`config.mk`:
```
export PLATFORM = asap7
export DESIGN_NAME = fc_sram_writer_flat
export DESIGN_NICKNAME = d
export VERILOG_FILES = /design/src/rtl/fc_pkg.sv /design/src/rtl/fc_sram_writer_if.sv /design/src/rtl/fc_lane_packer.sv /design/src/rtl/fc_sram_writer.sv /design/src/flat_wrapper.sv
export SDC_FILE = /design/constraint.sdc
export NUM_CORES = 1
export LEC_CHECK = 0
export BUFFER_PORTS_ARGS = -buffer_cell BUFx3_ASAP7_75t_R
export CAP_MARGIN = 0
export CORE_ASPECT_RATIO = 1.75
export CORE_MARGIN = 1.2
export CORE_UTILIZATION = 55
export CORNER = BC
export CTS_BUF_LIST = BUFx4_ASAP7_75t_R
export DETAILED_ROUTE_END_ITERATION = 10
export PLACE_DENSITY_LB_ADDON = 0.3
export SLEW_MARGIN = 20
export SYNTH_ARGS = -nofsm -noshare
export SYNTH_HDL_FRONTEND = slang
export SYNTH_HIERARCHICAL = 1
export SYNTH_MINIMUM_KEEP_SIZE = 0
export SYNTH_SLANG_ARGS = --single-unit
```
`constraint.sdc`:
```
# times in ps, capacitances in fF
create_clock -name clk -period 400 [get_ports clk]
set_input_delay 80 -clock clk [delete_from_list [all_inputs] [get_ports clk]]
set_output_delay 80 -clock clk [all_outputs]
set_load 5 [all_outputs]
```
`src/rtl/fc_pkg.sv`:
```
// Shared FC-stage constants, SRAM group codes and the writer FSM encoding.
// The lane/bank constants must stay in step with the FC window fetch layout.
package fc_pkg;
  localparam int DATA_WIDTH             = 8;
  localparam int DATA_NUM_PER_SRAM_ADDR = 4;
  localparam int SRAM_NUM               = 5;
  localparam int ADDR_WIDTH             = 10;
  localparam int DATA_NUM               = SRAM_NUM * DATA_NUM_PER_SRAM_ADDR;

  localparam int LANE_W = $clog2(DATA_NUM_PER_SRAM_ADDR);
  localparam int BANK_W = $clog2(SRAM_NUM);
  localparam int WEN_W  = 3 * SRAM_NUM;
  localparam int WORD_W = DATA_NUM_PER_SRAM_ADDR * DATA_WIDTH;

  typedef enum logic [1:0] {
    SRAM_C   = 2'd0,
    SRAM_D   = 2'd1,
    SRAM_E   = 2'd2,
    SRAM_INV = 2'd3
  } sram_grp_e;

  typedef enum logic [1:0] {
    ST_IDLE,
    ST_FILL,
    ST_FLUSH,
    ST_DONE
  } fc_wr_state_e;

  // Write strobes are laid out group-major: bit g*SRAM_NUM + b.
  function automatic logic [WEN_W-1:0] wen_onehot(sram_grp_e grp, logic [BANK_W-1:0] bank);
    int idx;
    idx = int'(grp) * SRAM_NUM + int'(bank);
    return WEN_W'(1) << idx;
  endfunction
endpackage

```
`src/rtl/fc_sram_writer_if.sv`:
```
// Job-control, element-stream and SRAM write-port bundle of the FC write-back packer.
interface fc_sram_writer_if import fc_pkg::*; ();
  logic                  start;
  logic [1:0]            sram_sel;
  logic [ADDR_WIDTH-1:0] base_addr;
  logic                  in_valid;
  logic [DATA_WIDTH-1:0] in_data;
  logic                  in_last;
  logic                  in_ready;
  logic [WEN_W-1:0]      sram_wen;
  logic [ADDR_WIDTH-1:0] sram_waddr;
  logic [WORD_W-1:0]     sram_wdata;
  logic [DATA_NUM_PER_SRAM_ADDR-1:0] sram_wmask;
  logic                  busy;
  logic                  done;

  modport master (
    output start, sram_sel, base_addr, in_valid, in_data, in_last,
    input  in_ready, sram_wen, sram_waddr, sram_wdata, sram_wmask, busy, done
  );

  modport slave (
    input  start, sram_sel, base_addr, in_valid, in_data, in_last,
    output in_ready, sram_wen, sram_waddr, sram_wdata, sram_wmask, busy, done
  );
endinterface

```
`src/rtl/fc_lane_packer.sv`:
```
// Gathers serial elements into one SRAM word (lane 0 in the MSBs) and reports
// the completed word, zero-padded with a lane mask, in the completing handshake cycle.
module fc_lane_packer import fc_pkg::*; (
  input  logic                  clk,
  input  logic                  srstn,
  input  logic                  push,
  input  logic                  last,
  input  logic [DATA_WIDTH-1:0] data,
  output logic                  word_valid,
  output logic [WORD_W-1:0]     word_data,
  output logic [DATA_NUM_PER_SRAM_ADDR-1:0] word_mask
);
  localparam int LANES = DATA_NUM_PER_SRAM_ADDR;

  logic [LANE_W-1:0] lane_q, lane_d;
  logic [WORD_W-1:0] pack_q, pack_d;
  logic [WORD_W-1:0] merged;

  // NOTE: every always_comb output gets a default first so no path infers a latch.
  always_comb begin
    lane_d     = lane_q;
    pack_d     = pack_q;
    word_valid = 1'b0;
    word_data  = '0;
    word_mask  = '0;
    merged     = pack_q;
    merged[(LANES-1-int'(lane_q))*DATA_WIDTH +: DATA_WIDTH] = data;

    if (push) begin
      if (lane_q == LANE_W'(LANES-1) || last) begin
        word_valid = 1'b1;
        word_data  = merged;
        for (int i = 0; i < LANES; i++) begin
          word_mask[LANES-1-i] = (i <= int'(lane_q));
        end
        // Clearing here is what zero-pads the next partial word.
        lane_d = '0;
        pack_d = '0;
      end else begin
        lane_d = lane_q + LANE_W'(1);
        pack_d = merged;
      end
    end
  end

  // NOTE: state flops use non-blocking assignments so all of them update together at the edge.
  always_ff @(posedge clk) begin
    if (!srstn) begin
      lane_q <= '0;
      pack_q <= '0;
    end else begin
      lane_q <= lane_d;
      pack_q <= pack_d;
    end
  end
endmodule

```
`src/rtl/fc_sram_writer.sv`:
```
// FC write-back packer top: job FSM plus bank/row address generation around
// fc_lane_packer; every output is registered.
module fc_sram_writer import fc_pkg::*; (
  input logic             clk,
  input logic             srstn,
  fc_sram_writer_if.slave bus
);
  fc_wr_state_e          state_q, state_d;
  sram_grp_e             group_q, group_d;
  logic [ADDR_WIDTH-1:0] row_q, row_d;
  logic [BANK_W-1:0]     bank_q, bank_d;
  logic                  ready_q, ready_d;
  logic                  busy_q, busy_d;
  logic                  done_q, done_d;
  logic [WEN_W-1:0]      wen_q, wen_d;
  logic [ADDR_WIDTH-1:0] waddr_q, waddr_d;
  logic [WORD_W-1:0]     wdata_q, wdata_d;
  logic [DATA_NUM_PER_SRAM_ADDR-1:0] wmask_q, wmask_d;

  logic                  hs;
  logic                  word_valid;
  logic [WORD_W-1:0]     word_data;
  logic [DATA_NUM_PER_SRAM_ADDR-1:0] word_mask;

  // ready_q is high exactly while state_q is FILL, so it qualifies the handshake.
  assign hs = bus.in_valid && ready_q;

  fc_lane_packer u_packer (
    .clk        (clk),
    .srstn      (srstn),
    .push       (hs),
    .last       (bus.in_last),
    .data       (bus.in_data),
    .word_valid (word_valid),
    .word_data  (word_data),
    .word_mask  (word_mask)
  );

  always_comb begin
    state_d = state_q;
    group_d = group_q;
    row_d   = row_q;
    bank_d  = bank_q;
    wen_d   = '0;
    waddr_d = waddr_q;
    wdata_d = wdata_q;
    wmask_d = wmask_q;

    case (state_q)
      ST_IDLE: begin
        if (bus.start && sram_grp_e'(bus.sram_sel) != SRAM_INV) begin
          state_d = ST_FILL;
          group_d = sram_grp_e'(bus.sram_sel);
          row_d   = bus.base_addr;
          bank_d  = '0;
        end
      end
      ST_FILL:  if (hs && bus.in_last) state_d = ST_FLUSH;
      ST_FLUSH: state_d = ST_DONE;
      ST_DONE:  state_d = ST_IDLE;
      default:  state_d = ST_IDLE;
    endcase

    if (word_valid) begin
      wen_d   = wen_onehot(group_q, bank_q);
      waddr_d = row_q;
      wdata_d = word_data;
      wmask_d = word_mask;
      if (bank_q == BANK_W'(SRAM_NUM-1)) begin
        bank_d = '0;
        row_d  = row_q + ADDR_WIDTH'(1);
      end else begin
        bank_d = bank_q + BANK_W'(1);
      end
    end

    ready_d = (state_d == ST_FILL);
    busy_d  = (state_d == ST_FILL) || (state_d == ST_FLUSH);
    done_d  = (state_d == ST_DONE);
  end

  always_ff @(posedge clk) begin
    if (!srstn) begin
      state_q <= ST_IDLE;
      group_q <= SRAM_C;
      row_q   <= '0;
      bank_q  <= '0;
      ready_q <= 1'b0;
      busy_q  <= 1'b0;
      done_q  <= 1'b0;
      wen_q   <= '0;
      waddr_q <= '0;
      wdata_q <= '0;
      wmask_q <= '0;
    end else begin
      state_q <= state_d;
      group_q <= group_d;
      row_q   <= row_d;
      bank_q  <= bank_d;
      ready_q <= ready_d;
      busy_q  <= busy_d;
      done_q  <= done_d;
      wen_q   <= wen_d;
      waddr_q <= waddr_d;
      wdata_q <= wdata_d;
      wmask_q <= wmask_d;
    end
  end

  assign bus.in_ready   = ready_q;
  assign bus.busy       = busy_q;
  assign bus.done       = done_q;
  assign bus.sram_wen   = wen_q;
  assign bus.sram_waddr = waddr_q;
  assign bus.sram_wdata = wdata_q;
  assign bus.sram_wmask = wmask_q;
endmodule

```
`src/flat_wrapper.sv`:
```
// flat-port wrapper written by rule: the top's interface ports become plain ports
module fc_sram_writer_flat import fc_pkg::*;
  (clk, srstn, bus_start, bus_sram_sel, bus_base_addr, bus_in_valid, bus_in_data, bus_in_last, bus_in_ready, bus_sram_wen, bus_sram_waddr, bus_sram_wdata, bus_sram_wmask, bus_busy, bus_done);
  fc_sram_writer_if bus_i ();
  input logic clk;
  input logic srstn;
  input wire logic [$bits(bus_i.start)-1:0] bus_start;
  input wire logic [$bits(bus_i.sram_sel)-1:0] bus_sram_sel;
  input wire logic [$bits(bus_i.base_addr)-1:0] bus_base_addr;
  input wire logic [$bits(bus_i.in_valid)-1:0] bus_in_valid;
  input wire logic [$bits(bus_i.in_data)-1:0] bus_in_data;
  input wire logic [$bits(bus_i.in_last)-1:0] bus_in_last;
  output wire logic [$bits(bus_i.in_ready)-1:0] bus_in_ready;
  output wire logic [$bits(bus_i.sram_wen)-1:0] bus_sram_wen;
  output wire logic [$bits(bus_i.sram_waddr)-1:0] bus_sram_waddr;
  output wire logic [$bits(bus_i.sram_wdata)-1:0] bus_sram_wdata;
  output wire logic [$bits(bus_i.sram_wmask)-1:0] bus_sram_wmask;
  output wire logic [$bits(bus_i.busy)-1:0] bus_busy;
  output wire logic [$bits(bus_i.done)-1:0] bus_done;
  assign bus_i.start = bus_start;
  assign bus_i.sram_sel = bus_sram_sel;
  assign bus_i.base_addr = bus_base_addr;
  assign bus_i.in_valid = bus_in_valid;
  assign bus_i.in_data = bus_in_data;
  assign bus_i.in_last = bus_in_last;
  assign bus_in_ready = bus_i.in_ready;
  assign bus_sram_wen = bus_i.sram_wen;
  assign bus_sram_waddr = bus_i.sram_waddr;
  assign bus_sram_wdata = bus_i.sram_wdata;
  assign bus_sram_wmask = bus_i.sram_wmask;
  assign bus_busy = bus_i.busy;
  assign bus_done = bus_i.done;
  fc_sram_writer u_core (.clk(clk), .srstn(srstn), .bus(bus_i));
endmodule
```
==> out/results.ini, run 1 <==
[timing]
timing.fmax_ghz = 3.08
period_minus_slack_ps = 324
setup_violations = 0
finalClockSkew_ps = 4.34
worst_pin_slew_ps = 209
maxSlewHeadroom_pct = 34.5
finalCritPeriodShare_pct = 81.1
rsz0062_at_grt = no
final_hold_viol_count = 0
fin_setup_tns_ps = 0
drv_slew = 0

[hold_path]
min_path_cells = 2
hp-class = primary input to flip-flop

[route]
vias_per_cell = 6.60
num_vias = 5514
drc = 0
dr.pass1.iters = 4
ant_nets = 0
drt_iter0_drc = 170
totalWireLength_um = 1480
wl_per_cell_um = 1.77

[synth]
async_flop_share_pct = 0
synth_seq_cells = 115
ys_seq_area_share_pct = 42.8
synth_simple_gate_area_share_pct = 18.1
ys.flop_type = DFFHQNx1
yosysMostFrequentCell = INVx1
synthTopCellsByArea = DFFHQNx1 (43%), OA211x2 (13%), NAND2x1 (8.4%)
synth_comb_area_leader = compound AO/OA/AOI/OAI gates
synth_fp_nets = 674
synth_top_area_cell = DFFHQNx1
yosysUniqueCellTypes = 30
syn_area_per_cell_sq_um = 0.121
syn_inst = 648
yosysWarningCount = 34
synthAdderAreaFrac_pct = 0.260
synth_xor_area_share_pct = 1.02
synth_top_area_share_pct = 42.8
synthTopCellsByCount = INVx1 (149), DFFHQNx1 (115), OA211x2 (85), NAND2x1 (75), BUFx2 (39)
synth_compound_area_share_pct = 24.3
synth_area_sq_um = 78.4

[pwr]
pwr-share-seq_pct = 53.1
p_switching_uw = 252
leakage_nw = 60.9
pwr_density_cell_nw_per_um2 = 9860
ir_drop_mv = 2.78
total_power_uw = 873
switching_share_pct = 28.9
combinationalPowerShare_pct = 12.8
clock_power_share_pct = 34.2
intPower_uw = 621

[clocking]
cts_tree = done
postCtsSetupBuffers = 0
clk_pin_slew_ps = 18
cts_root_buf = BUFx4
htreeDepth = 4
worstSkewPairLatency_ps = 55
cts_buffers = 17
ctsLongestPathBuffers = 2
cts_hold_buf = 0
cts_resized = 0
clock-sinks = 115

[place]
dp.final_hpwl_um = 1100
port_buffers = 88
gp_congestion = 0.539

[cells_and_area]
antenna_cells = 0
drive_gt1_share_pct = 36.7
nNetsFinal = 735
final_util_pct = 64.2
area_growth_syn_to_layout_pct = 12.9
n_fill_cell = 752

[floorplanning]
rows = 57
initial_core_util_pct = 56.9
fp.dieW_um = 11.4
top_level_ports = 89
core-area_sq_um = 138
dieArea_sq_um = 208
die_y_um = 18.2

[setup_path]
r2r_cells = 8
crit_arrival_ps = 375
startpoint = u_core/u_packer/lane_q[0]
r2r-start = u_core/u_packer/lane_q[0]
crit_type = flip-flop to flip-flop
cp-end-kind = flip-flop
r2r-end = u_core/bus.sram_wdata[27]
cp.required_ps = 451
endpoint = u_core/bus.sram_wdata[27]
start_kind = flip-flop
r2r_slack_ps = 76
worstPathMaxFanout = 102

[grt]
grt_max_degree = 105
grt_pass1_vias = 5129
overflow = 0
grt_usage_pct = 8.69
grt_pass1_wl_um = 2370

[status]
outcome = completed

[job]
max_cap_violations = 0

flip-flops by register name, indices dropped and copies added, names as in the netlist:
signal / count
u_core/bank_q: 3
u_core/u_packer/pack_q: 32
u_core/bus.done: 1
u_core/bus.in_ready: 1
u_core/row_q: 10
u_core/group_q: 2
u_core/bus.sram_wmask: 4
u_core/bus.sram_wen: 15
u_core/state_q: 2
u_core/bus.busy: 1
u_core/bus.sram_wdata: 32
u_core/u_packer/lane_q: 2
u_core/bus.sram_waddr: 10
area by class of cell:
| type | count | area [sq um] | area share (%) |
|---|---|---|---|
| multi-input combinational | 335 | 34.3 | 38.7 |
| clock inverter | 15 | 1.14 | 1.28 |
| tap | 114 | 3.32 | 3.75 |
| inverter | 150 | 6.60 | 7.46 |
| sequential | 115 | 33.5 | 37.9 |
| timing repair buffer | 90 | 7.93 | 8.96 |
| clock buffer | 17 | 1.74 | 1.96 |
cell usage in the layout (no fill, tap or decap), drive strengths merged, types with 5 or more instances in the layout:
master  netlist  routed
OA21         19      19
DFFHQN      115     115
NOR2         12      12
OAI21         7       7
INV         150     165
AND3         24      24
OA211        85      85
AO21         26      26
AO32         30      30
NAND2        75      75
AND2         26      26
BUF          48     107
OR3           5       5
layer usage:
metal | track usage, % | wire, um | up-vias
M4 | 2.58 | 86 | 63
M2 | 16.5 | 507 | 2915
M5 | 2.85 | 54 | 0
M7 | 0 | 0 | -
M6 | 0 | 0 | 0
M3 | 20.0 | 832 | 289
M1 | - | - | 2247
logic make-up (layout without fill, tap and decap cells):
family                     Yosys count  in the layout
DFF                                115            115
AOI/OAI and AO/OA                  172            172
and+or+nand+nor                    157            157
adders and majority gates            1              1
xor gates and xnor gates             5              5
buffers and inverters              198            272
critical path, cell delays in order, from the launching register on:
cell,delay [ps]
DFFHQNx1,82
NOR2x2,15
OAI21x1,34
INVx4,24
BUFx6f,38
OA211x2,56
INVx1,9
NAND2x1,6
OA211x2,29
through the flow:
step / area (sq um) / setup WS, ps / hold slack (ps) / std cells
after global routing: 88.5 / 67.0 / 37.0 / 836
after CTS: 88.5 / 89.2 / 40.3 / 836
after detailed placement: 85.7 / 67.8 / 43.5 / 804
after global placement: 85.7 / 69.6 / 43.6 / 804
after floorplan: 78.4 / 98.6 / 42.2 / 648
final: 88.5 / 75.7 / 41.5 / 836
worst min path at each step:
stage / startpoint / to / slack [ps]
6_report: bus_in_data[5] / u_core/u_packer/pack_q[21] / 42
4_1_cts: bus_in_data[1] / u_core/u_packer/pack_q[17] / 40
2_1_floorplan: u_core/u_packer/pack_q[0] / u_core/u_packer/pack_q[0] / 42
3_3_place_gp: u_core/u_packer/pack_q[0] / u_core/u_packer/pack_q[0] / 44
3_5_place_dp: u_core/u_packer/pack_q[2] / u_core/u_packer/pack_q[2] / 43
5_1_grt: bus_in_data[5] / u_core/u_packer/pack_q[21] / 37
power groups by stage:
stage	registers [mW]	logic, mW	clock network [mW]
floorplan	0.474	0.0896	0
global placement	0.479	0.110	0
detailed placement	0.479	0.111	0
CTS	0.463	0.111	0.302
global route	0.464	0.116	0.316
finish	0.463	0.112	0.298
Note: power is estimated with default switching activity, not from simulation.
==> inputs of run 2 (changes only) <==
- ABC_AREA: unset -> 1
- CORE_UTILIZATION: 55 -> 54
- clock period: 400 -> 290 ps (I/O delays scaled with it)
==> run 2 against run 1 <==
  * Fmax rose by 37%
  * First-iteration DRC count down 55%
  * Area after synthesis grew 9.9%
  * Global-route usage is 0.44 points higher
  * Utilization shrank 1.5 points
  * Highest routed layer unchanged
  * Clock skew is 0.69 ps lower
  * Cell count is 5.5% higher
  * Sequential power rose by 37%
  * Routed wire length rose by 12%
  * Clock power rose by 43%
==> out/results.ini, run 2 <==
[timing]
timing.fmax_ghz = 4.21  ; +37%
finalClockSkew_ps = 3.65  ; -0.686 ps
maxSlewHeadroom_pct = 53.1  ; +19 points
worst_pin_slew_ps = 150  ; -59.3 ps
fin_ws_ps = 52.7  ; -23.0 ps
period_minus_slack_ps = 237  ; -87.0 ps
final_hold_viol_count = 0  ; unchanged
finalCritPeriodShare_pct = 81.8  ; +0.76 points
setup_violations = 0  ; unchanged
hold_slack_ps = 14.2  ; -27.3 ps
drv_slew = 0  ; unchanged
fin_setup_tns_ps = 0  ; unchanged
rsz0062_at_grt = no

[pwr]
clock_power_share_pct = 34.1  ; about the same
combinationalPowerShare_pct = 15.2  ; +2.4 points
pwr-share-seq_pct = 50.7  ; -2.4 points
intPower_uw = 873  ; +41%
ir_drop_mv = 3.85  ; +38%
leakage_nw = 65.2  ; +7.0%
p_switching_uw = 381  ; +51%
pwr_density_cell_nw_per_um2 = 12800  ; +30%
total_power_mw = 1.25  ; +44%
switching_share_pct = 30.4  ; +1.5 points

[cells_and_area]
final_common_cell = OA21x2
nNetsFinal = 773  ; +5.2%
drive_gt1_share_pct = 46.2  ; +9.5 points
multi_input_area_sq_um = 44.5  ; +30%
antenna_cells = 0  ; unchanged
final_cell_mix = OA21x2 (129), DFFHQNx1 (115), BUFx3 (102)
regArea_sq_um = 33.5  ; unchanged
final_util_pct = 62.7  ; -1.5 points
finalInstanceArea_sq_um = 98.1  ; +11%
area_growth_syn_to_layout_pct = 13.8
n_fill_cell = 854  ; +14%
final_cells = 882  ; +5.5%

[place]
dp.final_hpwl_um = 1250  ; +14%
place_ws_ps = 56.7  ; -11.1 ps
dpl-instance-area_sq_um = 95.2  ; +11%
gp_congestion = 0.523  ; -2.9%
port_buffers = 88  ; unchanged
place_inst = 850  ; +5.7%

[synth]
syn_area_per_cell_sq_um = 0.130  ; +7.4%
ys.flop_type = DFFHQNx1
syn_inst = 663  ; +2.3%
synth_area_sq_um = 86.2  ; +9.9%
synth_fp_nets = 689  ; +2.2%
yosysUniqueCellTypes = 30  ; unchanged
synth_top_area_cell = DFFHQNx1
yosysMostFrequentCell = OA21x2
yosysWarningCount = 34  ; unchanged
synth_top_area_share_pct = 38.9  ; -3.9 points
synthTopCellsByArea = DFFHQNx1 (39%), OA21x2 (15%), AOI21x1 (9.6%)
ys_seq_area_share_pct = 38.9  ; -3.9 points
async_flop_share_pct = 0  ; unchanged
synth_seq_cells = 115  ; unchanged
synthTopCellsByCount = OA21x2 (129), DFFHQNx1 (115), INVx1 (92), AOI21x1 (71), NOR2x1 (46)

[clocking]
postCtsSetupBuffers = 0  ; unchanged
cts_buffers = 17  ; unchanged
cts_hold_buf = 0  ; unchanged
cts_tree = done
htreeDepth = 4  ; unchanged
cts_root_buf = BUFx4
clk_pin_slew_ps = 18  ; about the same
cts_resized = 0  ; unchanged
ctsLongestPathBuffers = 2  ; unchanged
clock-sinks = 115  ; unchanged
worstSkewPairLatency_ps = 54  ; about the same

[route]
wl_per_cell_um = 1.88  ; +6.1%
drc = 0  ; unchanged
drt_iter0_drc = 77  ; -55%
vias_per_cell = 6.38  ; -3.2%
totalWireLength_um = 1660  ; +12%
ant_nets = 0  ; unchanged
num_vias = 5629  ; +2.1%
dr.pass1.iters = 4  ; unchanged

[setup_path]
r2r-start = u_core/bus.in_ready
slowest_delay_ps = 40  ; -42 ps
r2r_cells = 7  ; -1
crit_type = flip-flop to flip-flop
critical_path.most_common_cell = OA21x2
cp-end-kind = flip-flop
cp_slowest_cell = NAND3x1
crit_chain = INVx1, AND2x2, OA21x2, BUFx6f, NAND3x1, OA21x2, AOI211x1
startpoint = u_core/bus.in_ready
r2r-end = u_core/bank_q[2]
start_kind = flip-flop
cp.required_ps = 339  ; -111 ps
crit_arrival_ps = 287  ; -88 ps
r2r_slack_ps = 53  ; -23 ps
worstPathMaxFanout = 70  ; -31%

[hold_path]
hp-class = primary input to flip-flop
min_from = bus_base_addr[2]
min_path_cells = 3  ; +1
hold_end = u_core/row_q[2]

[grt]
grt_max_degree = 71  ; -32%
grt_usage_pct = 9.13  ; +0.44 points
grt_pass1_wl_um = 2700  ; +14%
grt_pass1_vias = 5736  ; +12%
overflow = 0  ; unchanged

[job]
max_cap_violations = 0  ; unchanged

[floorplanning]
rows = 61  ; +7.0%
fp.dieW_um = 12.0  ; +4.6%
dieArea_sq_um = 228  ; +9.9%
core-area_sq_um = 157  ; +13%
die_y_um = 19.1  ; +5.0%
top_level_ports = 89  ; unchanged
initial_core_util_pct = 55.1  ; -1.8 points

[status]
outcome = completed

## run 2: cell types whose count changed after synthesis, sizes merged, moves of 12 or more
cell | before | now
AO21 | 26 | 14
AO32 | 30 | 0
AOI21 | 4 | 71
INV | 150 | 100
NAND2 | 75 | 23
NOR2 | 12 | 52
OA21 | 19 | 129
OA211 | 85 | 0
OAI21 | 7 | 28
OR2 | 4 | 25
## run 2: routing by layer
| layer | routed length (um) | global-route usage [%] | up-vias |
|---|---|---|---|
| M7 | 0 | 0 | - |
| M6 | 0 | 0 | 0 |
| M5 | 55 | 2.94 | 0 |
| M4 | 93 | 2.53 | 62 |
| M3 | 943 | 21.1 | 218 |
| M2 | 564 | 17.3 | 3043 |
| M1 | - | - | 2306 |
## run 2: worst max-delay path: cells and delay by family, from the launching register on
kind                   cells  cell delay (ps)
AO/OA/AOI/OAI              3               54
buffers and inverters      2               41
flip-flops                 1               38
AND/OR/NAND/NOR            2               58
## run 2: cell families (layout without fill, tap and decap cells)
| family | after synthesis | after routing | synth area share, % |
|---|---|---|---|
| buffers and inverters | 138 | 235 | 9.50 |
| DFF | 115 | 115 | 38.9 |
| xor gates and xnor gates | 6 | 6 | 1.12 |
| AOI/OAI and AO/OA | 245 | 245 | 30.7 |
| and+or+nand+nor | 157 | 157 | 19.4 |
| adders and majority gates | 2 | 2 | 0.389 |
## run 2: worst max-delay path by stage
stage | endpoint | cells after the start
2_1_floorplan | u_core/bus.sram_wen[6] | 13
3_3_place_gp | u_core/bus.sram_wdata[6] | 6
3_5_place_dp | u_core/bank_q[2] | 7
4_1_cts | u_core/bus.sram_wdata[12] | 6
5_1_grt | u_core/bank_q[2] | 7
6_report | u_core/bank_q[2] | 7
## run 2: final cells by class
cell class	instances	share of cell area, %
clock buffers	18	1.87
inverters	100	4.62
multi-input cells	410	45.3
clock inverters	14	1.13
repair buffers	103	9.24
well taps	122	3.63
flip-flops and latches	115	34.2
## run 2: power groups by stage
stage	clock, mW	sequential [mW]	combinational [mW]
4_1_cts	0.430	0.636	0.191
6_report	0.427	0.636	0.190
2_1_floorplan	0	0.657	0.152
5_1_grt	0.448	0.636	0.198
3_3_place_gp	0	0.658	0.189
3_5_place_dp	0	0.658	0.190
==> inputs of run 3 (changes only) <==
- CORE_UTILIZATION: 54 -> 55
- clock period: 290 -> 220 ps (I/O delays scaled with it)
==> run 3 against run 2 <==
  * The run now ends with negative setup slack unresolved
  * Count of clock-buffer cells in the layout shrank 1
  * Largest power group unchanged
  * Combinational power grew 37%
  * Critical endpoint unchanged
  * Global-route usage grew 0.13 points
  * Sequential cell count is the same
==> out/results.ini, run 3 (synthesized netlist as in run 2, its figures left out) <==
[status]
outcome = finished, violations left
failed_checks = negative setup slack

[clocking]
cts_root_buf = BUFx4
postCtsSetupBuffers = 0  ; unchanged
clk_pin_slew_ps = 17  ; about the same
cts_tree = done
worstSkewPairLatency_ps = 54  ; about the same
htreeDepth = 4  ; unchanged
ctsLongestPathBuffers = 2  ; unchanged
cts_buffers = 17  ; unchanged
clock-sinks = 115  ; unchanged

[timing]
setup_violations = 2  ; +2
rsz0062_at_grt = no
finalClockSkew_ps = 4.23  ; +0.583 ps
drv_slew = 0  ; unchanged
worst_pin_slew_ps = 149  ; -0.871 ps
finalCritPeriodShare_pct = 105  ; +23 points
timing.fmax_ghz = 4.33  ; +2.7%
fin_ws_ps = -11.1  ; -63.8 ps
period_minus_slack_ps = 231  ; -6.20 ps
maxSlewHeadroom_pct = 53.3  ; +0.27 points
final_hold_viol_count = 0  ; unchanged

[setup_path]
crit_type = flip-flop to flip-flop
r2r-start = u_core/u_packer/lane_q[1]
startpoint = u_core/u_packer/lane_q[1]
cp.required_ps = 270  ; -69 ps
crit_arrival_ps = 281  ; -6 ps
worstPathMaxFanout = 58  ; -17%
r2r_cells = 6  ; -1
start_kind = flip-flop
cp-end-kind = flip-flop

[pwr]
leakage_nw = 67.2  ; +3.1%
ir_drop_mv = 6.11  ; +59%
intPower_mw = 1.15  ; +31%
switching_share_pct = 30.6  ; +0.28 points
clock_power_share_pct = 33.6  ; -0.5 points
pwr_density_cell_nw_per_um2 = 16600  ; +30%
pwr-share-seq_pct = 50.6  ; about the same
combinationalPowerShare_pct = 15.8  ; +0.6 points
p_switching_uw = 507  ; +33%

[cells_and_area]
final_cells = 896  ; +1.6%
area_growth_syn_to_layout_pct = 15.7
drive_gt1_share_pct = 47.6  ; +1.4 points
final_common_cell = OA21x2
n_fill_cell = 837  ; -2.0%
antenna_cells = 0  ; unchanged
final_util_pct = 65.6  ; +2.9 points
nNetsFinal = 789  ; +2.1%
final_cell_mix = OA21x2 (129), DFFHQNx1 (115), BUFx3 (110)

[hold_path]
hp-class = primary input to flip-flop
min_from = bus_base_addr[3]
min_path_cells = 3  ; unchanged

[route]
drt-m2-wl_um = 554  ; -1.8%
totalWireLength_um = 1660  ; +0.18%
vias_per_cell = 6.42  ; +0.57%
top_layer = M5
dr.pass1.iters = 3  ; -1
num_vias = 5751  ; +2.2%
drt_iter0_drc = 107  ; +39%
ant_nets = 0  ; unchanged
dr_wl_m4_um = 89  ; -4.3%
drc = 0  ; unchanged
wl_m3_um = 963  ; +2.1%
wl_per_cell_um = 1.85  ; -1.4%

[floorplanning]
initial_core_util_pct = 56.6  ; +1.6 points
core-area_sq_um = 152  ; -2.8%
dieArea_sq_um = 225  ; -1.5%
die_y_um = 19.0  ; -0.80%
top_level_ports = 89  ; unchanged
fp.dieW_um = 11.9  ; -0.73%
rows = 60  ; -1.6%

[grt]
grt_pass1_vias = 5716  ; -0.35%
grt_pass1_wl_um = 2720  ; +0.63%
grt_max_degree = 59  ; -17%
overflow = 0  ; unchanged
grt_usage_pct = 9.26  ; +0.13 points

[place]
gp_congestion = 0.538  ; +2.8%
dp.final_hpwl_um = 1280  ; +2.4%
place_inst = 861  ; +1.3%
port_buffers = 88  ; unchanged

[job]
max_cap_violations = 0  ; unchanged

run 3: cell count changes in the layout (fill, tap and decap cells not counted), moves of 2 or more:
cell | before | now
BUFx6f | 1 | 6
BUFx2 | 0 | 3
INVx5 | 5 | 2
INVx2 | 12 | 14
INVx4 | 1 | 3
BUFx3 | 102 | 110
run 3: area by class of cell:
cell class                 instances  area [sq um]  area share (%)
multi-input combinational        410          44.6            44.7
clock buffer                      17          1.74            1.74
timing repair buffer             119          10.7            10.7
clock inverter                    15          1.15            1.15
inverter                         100          4.55            4.56
tap                              120          3.50            3.51
sequential                       115          33.5            33.6
run 3: timing repair:
action / in CTS / in global routing
resized for setup: 0 / 0
endpoints found under the hold margin: 2 / 1
hold buffers: 2 / 1
run 3: through the flow:
step | setup slack [ps] | total power, mW | hold slack (ps) | setup TNS (ps) | instance area (sq um)
after detailed placement | 17.3 | 1.13 | 36.1 | 0 | 96.7
after CTS | 26.4 | 1.66 | 0.953 | 0 | 99.7
after global placement | 19.9 | 1.12 | 35.6 | 0 | 96.7
after global routing | 0.874 | 1.69 | 0.609 | 0 | 99.8
after floorplan | -14.8 | 1.07 | 34.5 | -480 | 86.4
final | -11.1 | 1.65 | 3.55 | -16.8 | 99.8
run 3: final timing paths:
check / end / slack, ps
setup / recovery: u_core/bank_q[2] / -11
setup reg to reg: u_core/bank_q[2] / -11
hold reg to reg: u_core/bus.sram_waddr[9] / 36
hold / removal: u_core/row_q[3] / 4
run 3: power groups by stage:
stage / logic (mW) / clock network, mW / registers, mW
after global routing: 0.271 / 0.585 / 0.837
after detailed placement: 0.260 / 0 / 0.866
after global placement: 0.258 / 0 / 0.866
final: 0.261 / 0.555 / 0.837
after CTS: 0.262 / 0.559 / 0.838
after floorplan: 0.202 / 0 / 0.866
run 3: critical path, cell delays in order, from the launching register on:
cell,delay (ps)
DFFHQNx1,51
NOR2x2,13
OA21x2,27
BUFx6f,24
NAND3x1,38
OA21x2,21
AOI211x1,12
run 3: layer usage:
layer / GRT usage, % / vias up
M7: 0 / -
M6: 0 / 0
M5: 2.75 / 0
M4: 2.64 / 59
M3: 21.6 / 232
M2: 17.4 / 3121
M1: - / 2339
